===== config.mk =====
export PLATFORM = asap7
export DESIGN_NAME = control
export DESIGN_NICKNAME = d
export VERILOG_FILES = /design/src/rtl/control.sv
export SDC_FILE = /design/constraint.sdc
export NUM_CORES = 1
export LEC_CHECK = 0
export ABC_CLOCK_PERIOD_IN_PS = 230
export BUFFER_PORTS_ARGS = -buffer_cell BUFx4_ASAP7_75t_R
export CAP_MARGIN = 25
export CELL_PAD_IN_SITES_DETAIL_PLACEMENT = 1
export CELL_PAD_IN_SITES_GLOBAL_PLACEMENT = 2
export CORE_MARGIN = 1.5
export CORE_UTILIZATION = 30
export CORNER = BC
export DETAILED_ROUTE_END_ITERATION = 10
export HOLD_SLACK_MARGIN = 8.0
export PLACE_DENSITY_LB_ADDON = 0.12
export SLEW_MARGIN = 20
export SYNTH_ARGS = -nofsm -noshare
export SYNTH_HDL_FRONTEND = slang
export SYNTH_SLANG_ARGS = --single-unit

===== constraint.sdc =====
# times in ps, capacitances in fF
create_clock -name clk -period 230 [get_ports clk]
set_clock_uncertainty 15 [all_clocks]
set_input_delay 46 -clock clk [delete_from_list [all_inputs] [get_ports clk]]
set_output_delay 46 -clock clk [all_outputs]
set_load 2 [all_outputs]

===== src/rtl/control.sv =====
// MIPS main control decoder at the ID stage.
// Opcode/funct decode is combinational; the control word is registered into ID/EX.
module control (
    input  logic       clk,
    input  logic       reset,
    input  logic [5:0] op,
    input  logic [5:0] funct,
    output logic       Jr_if,
    output logic       Bne_if,
    output logic       J_if,
    output logic [1:0] RegDst,
    output logic       ALUSrc,
    output logic [1:0] MemtoReg,
    output logic       RegWrite,
    output logic       MemWrite,
    output logic       Beq_if,
    output logic       Bgezal_if,
    output logic [2:0] ALUOp,
    output logic [1:0] EXTOp
);

    typedef enum logic [5:0] {
        OP_SPECIAL = 6'b000000,
        OP_REGIMM  = 6'b000001,
        OP_J       = 6'b000010,
        OP_JAL     = 6'b000011,
        OP_BEQ     = 6'b000100,
        OP_BNE     = 6'b000101,
        OP_ORI     = 6'b001101,
        OP_LUI     = 6'b001111,
        OP_LW      = 6'b100011,
        OP_SW      = 6'b101011
    } opcode_e;

    typedef enum logic [5:0] {
        FN_SLL  = 6'b000000,
        FN_JR   = 6'b001000,
        FN_JALR = 6'b001001,
        FN_ADDU = 6'b100001,
        FN_SUBU = 6'b100011
    } funct_e;

    typedef enum logic [1:0] {
        DST_RT  = 2'b00,
        DST_RD  = 2'b01,
        DST_R31 = 2'b10
    } regdst_e;

    typedef enum logic [1:0] {
        WB_ALU  = 2'b00,
        WB_MEM  = 2'b01,
        WB_LINK = 2'b10
    } wbsel_e;

    typedef enum logic [2:0] {
        ALU_ADD  = 3'b000,
        ALU_SUB  = 3'b001,
        ALU_OR   = 3'b010,
        ALU_PASS = 3'b011
    } aluop_e;

    typedef enum logic [1:0] {
        EXT_ZERO = 2'b00,
        EXT_SIGN = 2'b01,
        EXT_HIGH = 2'b10
    } extop_e;

    typedef struct packed {
        logic    jr;
        logic    bne;
        logic    j;
        regdst_e regdst;
        logic    alusrc;
        wbsel_e  memtoreg;
        logic    regwrite;
        logic    memwrite;
        logic    beq;
        logic    bgezal;
        aluop_e  aluop;
        extop_e  extop;
    } ctrl_t;

    ctrl_t ctrl_d;
    ctrl_t ctrl_q;

    // Every unlisted op/funct falls through to the all-zero NOP word.
    always_comb begin
        ctrl_d = '0;
        case (op)
            OP_SPECIAL: begin
                case (funct)
                    FN_ADDU: begin
                        ctrl_d.regdst   = DST_RD;
                        ctrl_d.regwrite = 1'b1;
                        ctrl_d.aluop    = ALU_ADD;
                    end
                    FN_SUBU: begin
                        ctrl_d.regdst   = DST_RD;
                        ctrl_d.regwrite = 1'b1;
                        ctrl_d.aluop    = ALU_SUB;
                    end
                    FN_JR: begin
                        ctrl_d.jr = 1'b1;
                    end
                    FN_JALR: begin
                        ctrl_d.jr       = 1'b1;
                        ctrl_d.regdst   = DST_RD;
                        ctrl_d.memtoreg = WB_LINK;
                        ctrl_d.regwrite = 1'b1;
                    end
                    default: ctrl_d = '0;
                endcase
            end
            OP_ORI: begin
                ctrl_d.alusrc   = 1'b1;
                ctrl_d.regwrite = 1'b1;
                ctrl_d.aluop    = ALU_OR;
                ctrl_d.extop    = EXT_ZERO;
            end
            OP_LW: begin
                ctrl_d.alusrc   = 1'b1;
                ctrl_d.memtoreg = WB_MEM;
                ctrl_d.regwrite = 1'b1;
                ctrl_d.aluop    = ALU_ADD;
                ctrl_d.extop    = EXT_SIGN;
            end
            OP_SW: begin
                ctrl_d.alusrc   = 1'b1;
                ctrl_d.memwrite = 1'b1;
                ctrl_d.aluop    = ALU_ADD;
                ctrl_d.extop    = EXT_SIGN;
            end
            OP_LUI: begin
                ctrl_d.alusrc   = 1'b1;
                ctrl_d.regwrite = 1'b1;
                ctrl_d.aluop    = ALU_PASS;
                ctrl_d.extop    = EXT_HIGH;
            end
            OP_BEQ: begin
                ctrl_d.beq   = 1'b1;
                ctrl_d.aluop = ALU_SUB;
                ctrl_d.extop = EXT_SIGN;
            end
            OP_BNE: begin
                ctrl_d.bne   = 1'b1;
                ctrl_d.aluop = ALU_SUB;
                ctrl_d.extop = EXT_SIGN;
            end
            OP_J: begin
                ctrl_d.j = 1'b1;
            end
            OP_JAL: begin
                ctrl_d.j        = 1'b1;
                ctrl_d.regdst   = DST_R31;
                ctrl_d.memtoreg = WB_LINK;
                ctrl_d.regwrite = 1'b1;
            end
            // Link is written unconditionally; the branch unit resolves the condition.
            OP_REGIMM: begin
                ctrl_d.bgezal   = 1'b1;
                ctrl_d.extop    = EXT_SIGN;
                ctrl_d.regdst   = DST_R31;
                ctrl_d.memtoreg = WB_LINK;
                ctrl_d.regwrite = 1'b1;
            end
            default: ctrl_d = '0;
        endcase
    end

    always_ff @(posedge clk or posedge reset) begin
        if (reset) begin
            ctrl_q <= '0;
        end else begin
            ctrl_q <= ctrl_d;
        end
    end

    assign Jr_if     = ctrl_q.jr;
    assign Bne_if    = ctrl_q.bne;
    assign J_if      = ctrl_q.j;
    assign RegDst    = ctrl_q.regdst;
    assign ALUSrc    = ctrl_q.alusrc;
    assign MemtoReg  = ctrl_q.memtoreg;
    assign RegWrite  = ctrl_q.regwrite;
    assign MemWrite  = ctrl_q.memwrite;
    assign Beq_if    = ctrl_q.beq;
    assign Bgezal_if = ctrl_q.bgezal;
    assign ALUOp     = ctrl_q.aluop;
    assign EXTOp     = ctrl_q.extop;

endmodule


Yosys cells after proc, flatten, opt, wreduce, memory -nomap -nowiden
Cells that the tools add are included.
{"block": "word_totals", "output_inout_bits": 17, "wordCells": 51, "in_bits": 14, "ff_bits": 17}
{"block": "classes", "n_mux": 17, "n_eq_ne": 13, "reduce_logical": 9}
{"cell": "$eq A6 B4 Y1 const B", "n": 4}
{"cell": "$eq A6 B6 Y1 const B", "n": 4}
{"cell": "$eq A6 B2 Y1 const B", "n": 2}
{"cell": "$eq A6 B3 Y1 const B", "n": 2}
{"cell": "$pmux W3 S4", "n": 1}
{"cell": "$mux W1", "n": 11}
{"cell": "$reduce_or A5 Y1", "n": 2}
{"cell": "$pmux W2 S2", "n": 2}
{"cell": "$reduce_or A2 Y1", "n": 4}
{"cell": "$eq A6 B1 Y1 const B", "n": 1}
{"cell": "$logic_not A6 Y1", "n": 1}
{"cell": "$pmux W2 S3", "n": 1}
{"cell": "$reduce_or A4 Y1", "n": 1}
{"cell": "$reduce_or A3 Y1", "n": 1}
{"cell": "$mux W2", "n": 1}
{"cell": "$pmux W1 S2", "n": 1}

Longest topological paths before layout
Gate-level depths: netlist of the first run.
{"block": "depth", "ltp_word": 4, "ltp_mapped": 5, "mapped_depth_nobuf": 4}

Worst setup path before layout of the first run
Ideal clock, no wire load.
{"block": "synth_path", "path_type": "input-to-reg", "start": "in op[1]", "end": "reg ctrl_q, in the netlist MemtoReg[1]", "required_ps": 200.1, "path_slack_ps": 41.0, "t_arrival_ps": 159.2, "setup_ps": 14.9, "path_buffers": 1, "cell_stages": 5, "cell_sequence": "BUFx4f > OR4x2 > OR5x1 > OA22x2 > NOR2x2"}
{"element": "from (decl)", "line": "6", "text": "input logic [5:0] op,"}
{"element": "to (signal assigned)", "line": "174", "text": "ctrl_q <= ctrl_d;"}
{"element": "to (decl)", "line": "84", "text": "ctrl_t ctrl_q;"}

==> metrics, run 1 <==
Setup CP Type=in2reg; die width=~9 um; CTS Root Cell=BUFx2; IO buf count=29; Post-synth ARST share=1.00; clock buffer depth=2; max-slew violations=0; Synth cell types=24; Reg clk slew, reported paths=about 20 ps; final hold violations=0; Post-synth top cells=25 x INVx1, 16 x DFFASRHQNx1, 9 x AND3x1; # clock sinks=16; Final GP Congestion=around 0.47; sequential area share after synthesis=0.535; YS warnings=1; Mapped Avg Cell Area=0.135 um^2; most numerous cell in the Yosys netlist=INVx1; first-pass GRT wire length=between 300 and 400 um; number of diodes=0; WP data required=between 200 and 250 ps; M3 usage=0.0655; register bit total from synthesis=16; GRT Util Overall=0.0355; period utilization=0.735; post-layout min period=between 150 and 200 ps; top cell type's share of synthesized area=0.535; CTS Hold Buffers Added=0; Core Box Area=between 30 and 40 um^2; Critical Path End Type=register; status=finished, final reports clean; first-pass detailed-route iteration total=2; DRC errors left=0; Pleak=7.67 nW; fin nets=144; CP peak stage delay=between 30 and 40 ps; CTS Buf Count=3; Fill cells=257; worst min-delay path category=in2reg; final worst slack=60.9 ps; global routing's busiest layer=M2; Mapped Cells=between 80 and 90; initial DRC count=22; wire per inst=1.29 um; Initial Util=0.313; Gates resized, CTS repair=0; # H-tree levels=1; grt ovf=0; Arr. time, crit path=approximately 170 ps; DRT Wirelength=223 um; RSZ-0062 raised after global routing=false; Die H=9.15 um; via count=~780; Area growth syn-to-layout=43.8%; grt M2 use=0.0724; biggest area consumer among synthesized cells=DFFASRHQNx1; Slew headroom=0.707; worst-path cell chain=BUFx4, OR4x2, OR5x1, OA22x2, NOR2x2; CP startpoint kind=primary input; M4 GRT Util=0.0157; die area=83.6 um^2; CTS tree=done; row cnt=22; vias in the first global route=846; Routed Antenna Nets=0; Setup violations, final=0; Setup Buffers After CTS=0; fraction of layout cells with a size suffix above 1=0.364; Slowest cell on crit path=OR5x1; power density over the cells=10200 nW/um^2; io pins=31; Top FF cell, synth=DFFASRHQNx1; Crit Path Max Fanout=9; worst slew pin tran=about 94 ps; Sequential Area=roughly 6 um^2; largest net degree at the start of global routing=17; DR vias/cell=about 4.5; Cell Area, Synth=~11 um^2; TNS Setup=0 ps; top post-synthesis cells by area=DFFASRHQNx1 54%, INVx1 9.7%, AND3x1 6.9%, AND2x2 6.2%, OR3x1 3.1%; VDD IR max=roughly 2.4 mV; max_cap viols=0; Post-Place Worst Slack=around 28 ps; max frequency=a little under 6000 MHz; HPWL after DPL=about 200 um; Multi-input gate area=approximately 3.7 um^2
## where the power goes
part / internal, W / switching (W) / leakage (nW)
registers: 0.0000608 / 0.000000474 / 1.61
logic: 0.0000163 / 0.0000179 / 5.78
clock network: 0.0000371 / 0.0000328 / 0.283
## worst max-delay path: cells and delay by family
kind                   cells  cell delay (ps)
AOI/OAI and AO/OA          1               24
buffers and inverters      1               21
and+or+nand+nor            3               80
## layout by cell type (no fill, tap or decap)
master / n
AND2x2: 8
AND3x1: 9
AND4x1: 1
AND5x1: 1
AO21x1: 2
AO21x2: 1
AO32x1: 1
AOI211x1: 1
BUFx2: 3
BUFx4: 29
BUFx8: 1
DFFASRHQNx1: 16
INVx1: 25
NAND2x1: 1
NOR2x1: 3
NOR2x2: 1
OA22x2: 1
OR2x2: 1
OR3x1: 4
OR4x2: 1
OR5x1: 1
TIEHIx1: 16
TIELOx1: 1
XNOR2x2: 1
## state kept, by name (all words and copies together) (netlist names)
| name | cells |
|---|---|
| RegWrite | 1 |
| RegDst | 2 |
| Beq_if | 1 |
| Bgezal_if | 1 |
| EXTOp | 2 |
| Bne_if | 1 |
| MemtoReg | 2 |
| Jr_if | 1 |
| ALUSrc | 1 |
| J_if | 1 |
| ALUOp | 2 |
| MemWrite | 1 |
## cell type report
class                           instances  area share
Tie cell                               17      0.0457
Timing Repair Buffer                   29       0.182
Multi-Input combinational cell         38       0.230
Clock buffer                            4      0.0242
Tap cell                               44      0.0788
Inverter                               25      0.0671
Sequential cell                        16       0.372
## metal layers
layer	wire, um	share of wire	vias up
M2	89	0.40	407
M5	12	0.054	0
M4	16	0.072	12
M3	104	0.47	31
M1	-	-	327
M6	0	0	0
M7	0	0	-
## path summary, 6_finish.rpt
check	from	to	slack, ps	depth (start not counted)
max in group asynchronous	reset	ALUOp[1]$_DFF_PP0_	160	2
worst min-delay path	op[0]	RegDst[1]$_DFF_PP0_	16	2
worst max-delay path	op[3]	MemtoReg[1]$_DFF_PP0_	61	5
min in group asynchronous	reset	RegDst[0]$_DFF_PP0_	22	2
## cell families after synthesis
family,share of synthesized area
xor+xnor,0.0142
simple gates,0.254
buf+inv,0.126
compound gates,0.0631
flops,0.535
other cells,0.00772
## stage by stage
step           hold slack, ps   util  area [um^2]  cells  total power, W
3_3_place_gp             51.8  0.438         15.9    169       0.0000973
3_5_place_dp             52.2  0.438         15.9    169       0.0000976
6_report                 15.8  0.449         16.3    173        0.000165
5_1_grt                  15.3  0.449         16.3    173        0.000171
4_1_cts                  15.1  0.449         16.3    173        0.000167
2_1_floorplan            29.8      -         12.0     99       0.0000846
Power figures use the tool's default switching activity.
==> run 2: changes to the inputs <==
Settings changed: ABC_CLOCK_PERIOD_IN_PS 230 to 160.
Clock period 230 ps to 160 ps, I/O delays scaled along.
==> run 2 against run 1 <==
  * Worst setup slack lost 46 ps
  * Core utilization rose by 1.7 points
  * Non-clock buffer count up 9
  * Die area unchanged
  * Design area increased by 3.8%
  * Cell count rose by 4.6%
  * Via count rose by 1.4%
  * Sequential power up 44%
  * Highest routed layer unchanged
==> metrics, run 2 (synthesized netlist as in run 1, its figures left out) <==
clock buffer depth=2 (unchanged); CTS Hold Buffers Added=0 (unchanged); initial DRC count=29 (was 22); Area growth syn-to-layout=49.2% (was 43.8%); Placed Area=16.7 um^2 (was 15.9 um^2); most frequent cells in the layout=29 x BUFx4, 25 x INVx1, 16 x DFFASRHQNx1, 16 x TIEHIx1 (was 29 x BUFx4, 25 x INVx1, 16 x DFFASRHQNx1, 16 x TIEHIx1, 9 x AND3x1); Final GP Congestion=0.477 (was 0.465); Setup violations, final=0 (unchanged); final hold violations=0 (unchanged); Reg clk slew, reported paths=19 ps (was 20 ps); Gates resized, CTS repair=0 (unchanged); worst min-delay path category=in2async (was in2reg); most common cell after layout, fill and taps aside=BUFx4 (unchanged); CTS Buf Count=3 (unchanged); Setup CP Type=reg2out (was in2reg); # clock sinks=16 (unchanged); Fin Hold WS=9.47 ps (was 15.8 ps); Critical Path End Type=output pin (was register); Setup Buffers After CTS=0 (unchanged); DRT Wirelength=216 um (was 223 um); max frequency=slightly below 7000 MHz; clock share of power=0.323 (was 0.423); share of power burned in registers=0.422 (was 0.370); post-layout util=0.466 (was 0.449); IO buf count=29 (unchanged); internal cell power=0.000140 W (was 0.000114 W); Arr. time, crit path=98 ps (was 173 ps); TNS Setup=0 ps (unchanged); Fill cells=259 (was 257); Crit Path Max Fanout=1 (was 9); first-pass GRT wire length=372 um (was 393 um); CTS tree=done (unchanged); worst slew pin tran=93.2 ps (was 93.9 ps); max_cap viols=0 (unchanged); Initial Util=0.313 (unchanged); Pleak=8.36 nW (was 7.67 nW); first-pass detailed-route iteration total=2 (unchanged); vias in the first global route=819 (was 846); wire per inst=1.19 um (was 1.29 um); power density over the cells=12400 nW/um^2 (was 10200 nW/um^2); Worst setup startpoint=Jr_if$_DFF_PP0_ (was op[3]); via count=788 (was 777); Final Non-Filler Cells=181 (was 173); Net Sw Power=0.0000688 W (was 0.0000512 W); WP data required=113 ps (was 234 ps); DR vias/cell=4.35 (was 4.49); Routed Antenna Nets=0 (unchanged); Core Box Area=36.2 um^2 (unchanged); fin nets=153 (was 144); DRC errors left=0 (unchanged); HPWL after DPL=197 um (was 196 um); CTS Root Cell=BUFx2 (unchanged); max-slew violations=0 (unchanged); placed cell count=178 (was 169); fraction of layout cells with a size suffix above 1=0.401 (was 0.364); period utilization=0.907; Comb pwr share=0.255 (was 0.206); largest net degree at the start of global routing=17 (unchanged); die width=9.15 um (unchanged); status=finished, final reports clean (unchanged); VDD IR max=3.19 mV (was 2.43 mV); Switching Share=0.329 (was 0.309); Die H=9.15 um (unchanged); Slew headroom=0.709 (was 0.707); RSZ-0062 raised after global routing=false (unchanged); GRT Util Overall=0.0346 (was 0.0355); io pins=31 (unchanged); post-layout min period=around 150 ps; final instance area=16.9 um^2 (was 16.3 um^2); grt ovf=0 (unchanged); CP startpoint kind=register (was primary input); row cnt=22 (unchanged); die area=83.6 um^2 (unchanged); number of diodes=0 (unchanged); # H-tree levels=1 (unchanged)
[run 2: cell types whose count changed in the layout (fill, tap and decap cells not counted)]
cell | previous run | this run
BUFx3 | 0 | 9
BUFx8 | 1 | 0
[run 2: layer usage]
layer | track usage | routed length, um | vias to the layer above
M4 | 0.0176 | 17 | 11
M3 | 0.0637 | 100 | 35
M7 | 0 | 0 | -
M2 | 0.0698 | 88 | 398
M5 | 0.0192 | 9 | 0
M6 | 0 | 0 | 0
M1 | - | - | 344
[run 2: path summary, 6_finish.rpt]
path | end | slack [ps] | cells after the start
min in group clk | RegDst[1]$_DFF_PP0_ | 15 | 3
max | Jr_if | 15 | 2
min | ALUOp[0]$_DFF_PP0_ | 9 | 2
max in group asynchronous | EXTOp[1]$_DFF_PP0_ | 103 | 2
[run 2: power groups by stage]
stage                     Sequential (W)  Combinational, W  Clock [W]
after floorplan                0.0000908         0.0000319          0
after detailed placement       0.0000909         0.0000540          0
after global placement         0.0000908         0.0000535          0
after CTS                      0.0000882         0.0000540  0.0000700
after global routing           0.0000881         0.0000565  0.0000732
final                          0.0000882         0.0000534  0.0000675
[run 2: critical path, cell delays in order (launching register included)]
cell         delay, ps
DFFASRHQNx1         41
INVx1                8
BUFx4               18
[run 2: final cells by class]
class                           instances  area (um^2)  area share
Sequential cell                        16         6.07       0.359
Multi-Input combinational cell         38         3.75       0.222
Timing Repair Buffer                   38         3.75       0.222
Tap cell                               44         1.28      0.0759
Inverter                               25         1.09      0.0647
Tie cell                               17        0.744      0.0440
Clock buffer                            3        0.219      0.0129
[run 2: stage by stage]
step	setup slack (ps)	power, W
4_1_cts	13.7	0.000212
2_1_floorplan	-8.86	0.000123
6_report	15.0	0.000209
3_5_place_dp	-13.8	0.000145
3_3_place_gp	-12.9	0.000144
5_1_grt	10.8	0.000218
==> run 3: changes to the inputs <==
--- a/config.mk
+++ b/config.mk
@@ -14,8 +14,8 @@
 export CORE_UTILIZATION = 30
 export CORNER = BC
+export CTS_BUF_LIST = BUFx2_ASAP7_75t_R BUFx4_ASAP7_75t_R BUFx8_ASAP7_75t_R
 export DETAILED_ROUTE_END_ITERATION = 10
 export HOLD_SLACK_MARGIN = 8.0
 export PLACE_DENSITY_LB_ADDON = 0.12
-export SLEW_MARGIN = 20
 export SYNTH_ARGS = -nofsm -noshare
 export SYNTH_HDL_FRONTEND = slang
==> constraint.sdc (replaced) <==
# times in ps, capacitances in fF
create_clock -name clk -period 160 [get_ports clk]
set_clock_uncertainty 15 [all_clocks]
set_input_delay 24 -clock clk [delete_from_list [all_inputs] [get_ports clk]]
set_output_delay 24 -clock clk [all_outputs]
set_load 2 [all_outputs]
==> run 3 against run 2 <==
  * Cell count up 2.2%
  * Die area unchanged
  * Sequential share of layout area down 0.52 points
  * First-iteration DRC count down 45%
  * Worst hold slack better by 1.5 ps
==> metrics, run 3 (synthesized netlist as in run 1, its figures left out) <==
vias in the first global route=844 (was 819); Power Total=0.000211 W (was 0.000209 W); first-pass detailed-route iteration total=2 (unchanged); DR vias/cell=4.46 (was 4.35); clock share of power=0.318 (was 0.323); RSZ-0062 raised after global routing=false (unchanged); internal cell power=0.000142 W (was 0.000140 W); row cnt=22 (unchanged); fraction of layout cells with a size suffix above 1=0.418 (was 0.401); Critical Path End Type=register (was output pin); HPWL after DPL=195 um (was 197 um); Switching Share=0.328 (was 0.329); DRC errors left=0 (unchanged); hold depth=3; post-layout min period=145 ps (about the same); Routed Antenna Nets=0 (unchanged); max-slew violations=0 (unchanged); Setup violations, final=0 (unchanged); DRT Wirelength=224 um (was 216 um); M4 GRT Util=0.0186 (was 0.0176); Placed Area=16.4 um^2 (was 16.7 um^2); initial DRC count=16 (was 29); # H-tree levels=1 (unchanged); max frequency=6910 MHz (was 6890 MHz); wire per inst=1.21 um (was 1.19 um); most common cell after layout, fill and taps aside=BUFx4 (unchanged); placed cell count=175 (was 178); global routing's busiest layer=M3 (was M2); status=finished, final reports clean (unchanged); Final Non-Filler Cells=185 (was 181); Core Box Area=36.2 um^2 (unchanged); most frequent cells in the layout=29 x BUFx4, 25 x INVx1, 16 x DFFASRHQNx1, 16 x TIEHIx1, 10 x BUFx2 (was 29 x BUFx4, 25 x INVx1, 16 x DFFASRHQNx1, 16 x TIEHIx1); Initial Util=0.313 (unchanged); CTS tree=done (unchanged); io pins=31 (unchanged); Pleak=8.46 nW (was 8.36 nW); max_cap viols=0 (unchanged); via count=825 (was 788); Reg clk slew, reported paths=18 ps (was 19 ps); Final GP Congestion=0.476 (was 0.477); Fill cells=269 (was 259); die area=83.6 um^2 (unchanged); fin nets=157 (was 153); CP startpoint kind=primary input (was register); Arr. time, crit path=147 ps (was 98 ps); Setup Buffers After CTS=0 (unchanged); clock buffer depth=2 (unchanged); Multi-input gate area=3.75 um^2 (unchanged); WP data required=163 ps (was 113 ps); grt M2 use=0.0673 (was 0.0698); CTS Buf Count=3 (unchanged); # clock sinks=16 (unchanged); CTS Hold Buffers Added=7 (was 0); worst slew pin tran=94.9 ps (was 93.2 ps); VDD IR max=3.32 mV (was 3.19 mV); M3 usage=0.0673 (was 0.0637); Gates resized, CTS repair=0 (unchanged); Comb pwr share=0.263 (was 0.255); Crit Path Max Fanout=3 (was 1); Sequential Area=6.07 um^2 (unchanged); worst hold path endpoint=ALUOp[1]$_DFF_PP0_; Die H=9.15 um (unchanged); die width=9.15 um (unchanged); share of power burned in registers=0.419 (was 0.422); Net Sw Power=0.0000691 W (was 0.0000688 W); period utilization=0.904 (was 0.907); grt ovf=0 (unchanged); Slew headroom=0.703 (was 0.709); Fin Hold WS=11.0 ps (was 9.47 ps); number of diodes=0 (unchanged); TNS Setup=0 ps (unchanged); Setup CP Type=in2reg (was reg2out); CTS Root Cell=BUFx2 (unchanged); final hold violations=0 (unchanged); worst min-delay path category=in2reg (was in2async); Hold Crit Start=op[3]; Area growth syn-to-layout=51.3% (was 49.2%); largest net degree at the start of global routing=17 (unchanged); IO buf count=29 (unchanged); power density over the cells=12300 nW/um^2 (was 12400 nW/um^2); GRT Util Overall=0.0351 (was 0.0346); first-pass GRT wire length=381 um (was 372 um); final instance area=17.1 um^2 (was 16.9 um^2)
## run 3: cell types whose count changed in the layout (fill, tap and decap cells not counted)
| cell | previous run | this run |
|---|---|---|
| BUFx2 | 3 | 10 |
| BUFx3 | 9 | 6 |
## run 3: worst max-delay path: stages
cell and delay (ps):
BUFx2 11, BUFx4 18, OR4x2 32, OR5x1 32, OA22x2 23, NOR2x2 7
## run 3: power groups by stage
stage	Clock, W	Sequential (W)	Combinational, W
3_3_place_gp	0	0.0000908	0.0000521
6_report	0.0000670	0.0000882	0.0000554
4_1_cts	0.0000692	0.0000882	0.0000557
5_1_grt	0.0000729	0.0000882	0.0000582
3_5_place_dp	0	0.0000909	0.0000525
2_1_floorplan	0	0.0000908	0.0000319
## run 3: per-stage QoR
step / setup slack [ps] / utilization
final: 15.3 / 0.473
after global routing: 14.6 / 0.473
after CTS: 16.3 / 0.473
after detailed placement: -5.54 / 0.453
after global placement: -4.87 / 0.453
after floorplan: -0.863 / -
## run 3: how the worst max path moves through the flow
| stage | startpoint | to | slack (ps) | depth (start not counted) |
|---|---|---|---|---|
| detailed placement | op[3] | MemtoReg[1]$_DFF_PP0_ | -6 | 5 |
| global route | op[0] | MemtoReg[1]$_DFF_PP0_ | 15 | 6 |
| floorplan | op[3] | MemtoReg[1]$_DFF_PP0_ | -0.9 | 5 |
| CTS | op[0] | MemtoReg[1]$_DFF_PP0_ | 16 | 6 |
| finish | op[0] | MemtoReg[1]$_DFF_PP0_ | 15 | 6 |
| global placement | op[3] | MemtoReg[1]$_DFF_PP0_ | -5 | 5 |
## run 3: cell type report
| class | instances | area share |
|---|---|---|
| Sequential cell | 16 | 0.354 |
| Multi-Input combinational cell | 38 | 0.219 |
| Clock buffer | 3 | 0.0128 |
| Tie cell | 17 | 0.0434 |
| Inverter | 25 | 0.0638 |
| Timing Repair Buffer | 42 | 0.233 |
| Tap cell | 44 | 0.0748 |
## run 3: per-layer routing
metal	share of wire	wire length (um)
M3	0.46	104
M4	0.085	19
M6	0	0
M7	0	0
M2	0.40	90
M5	0.036	8
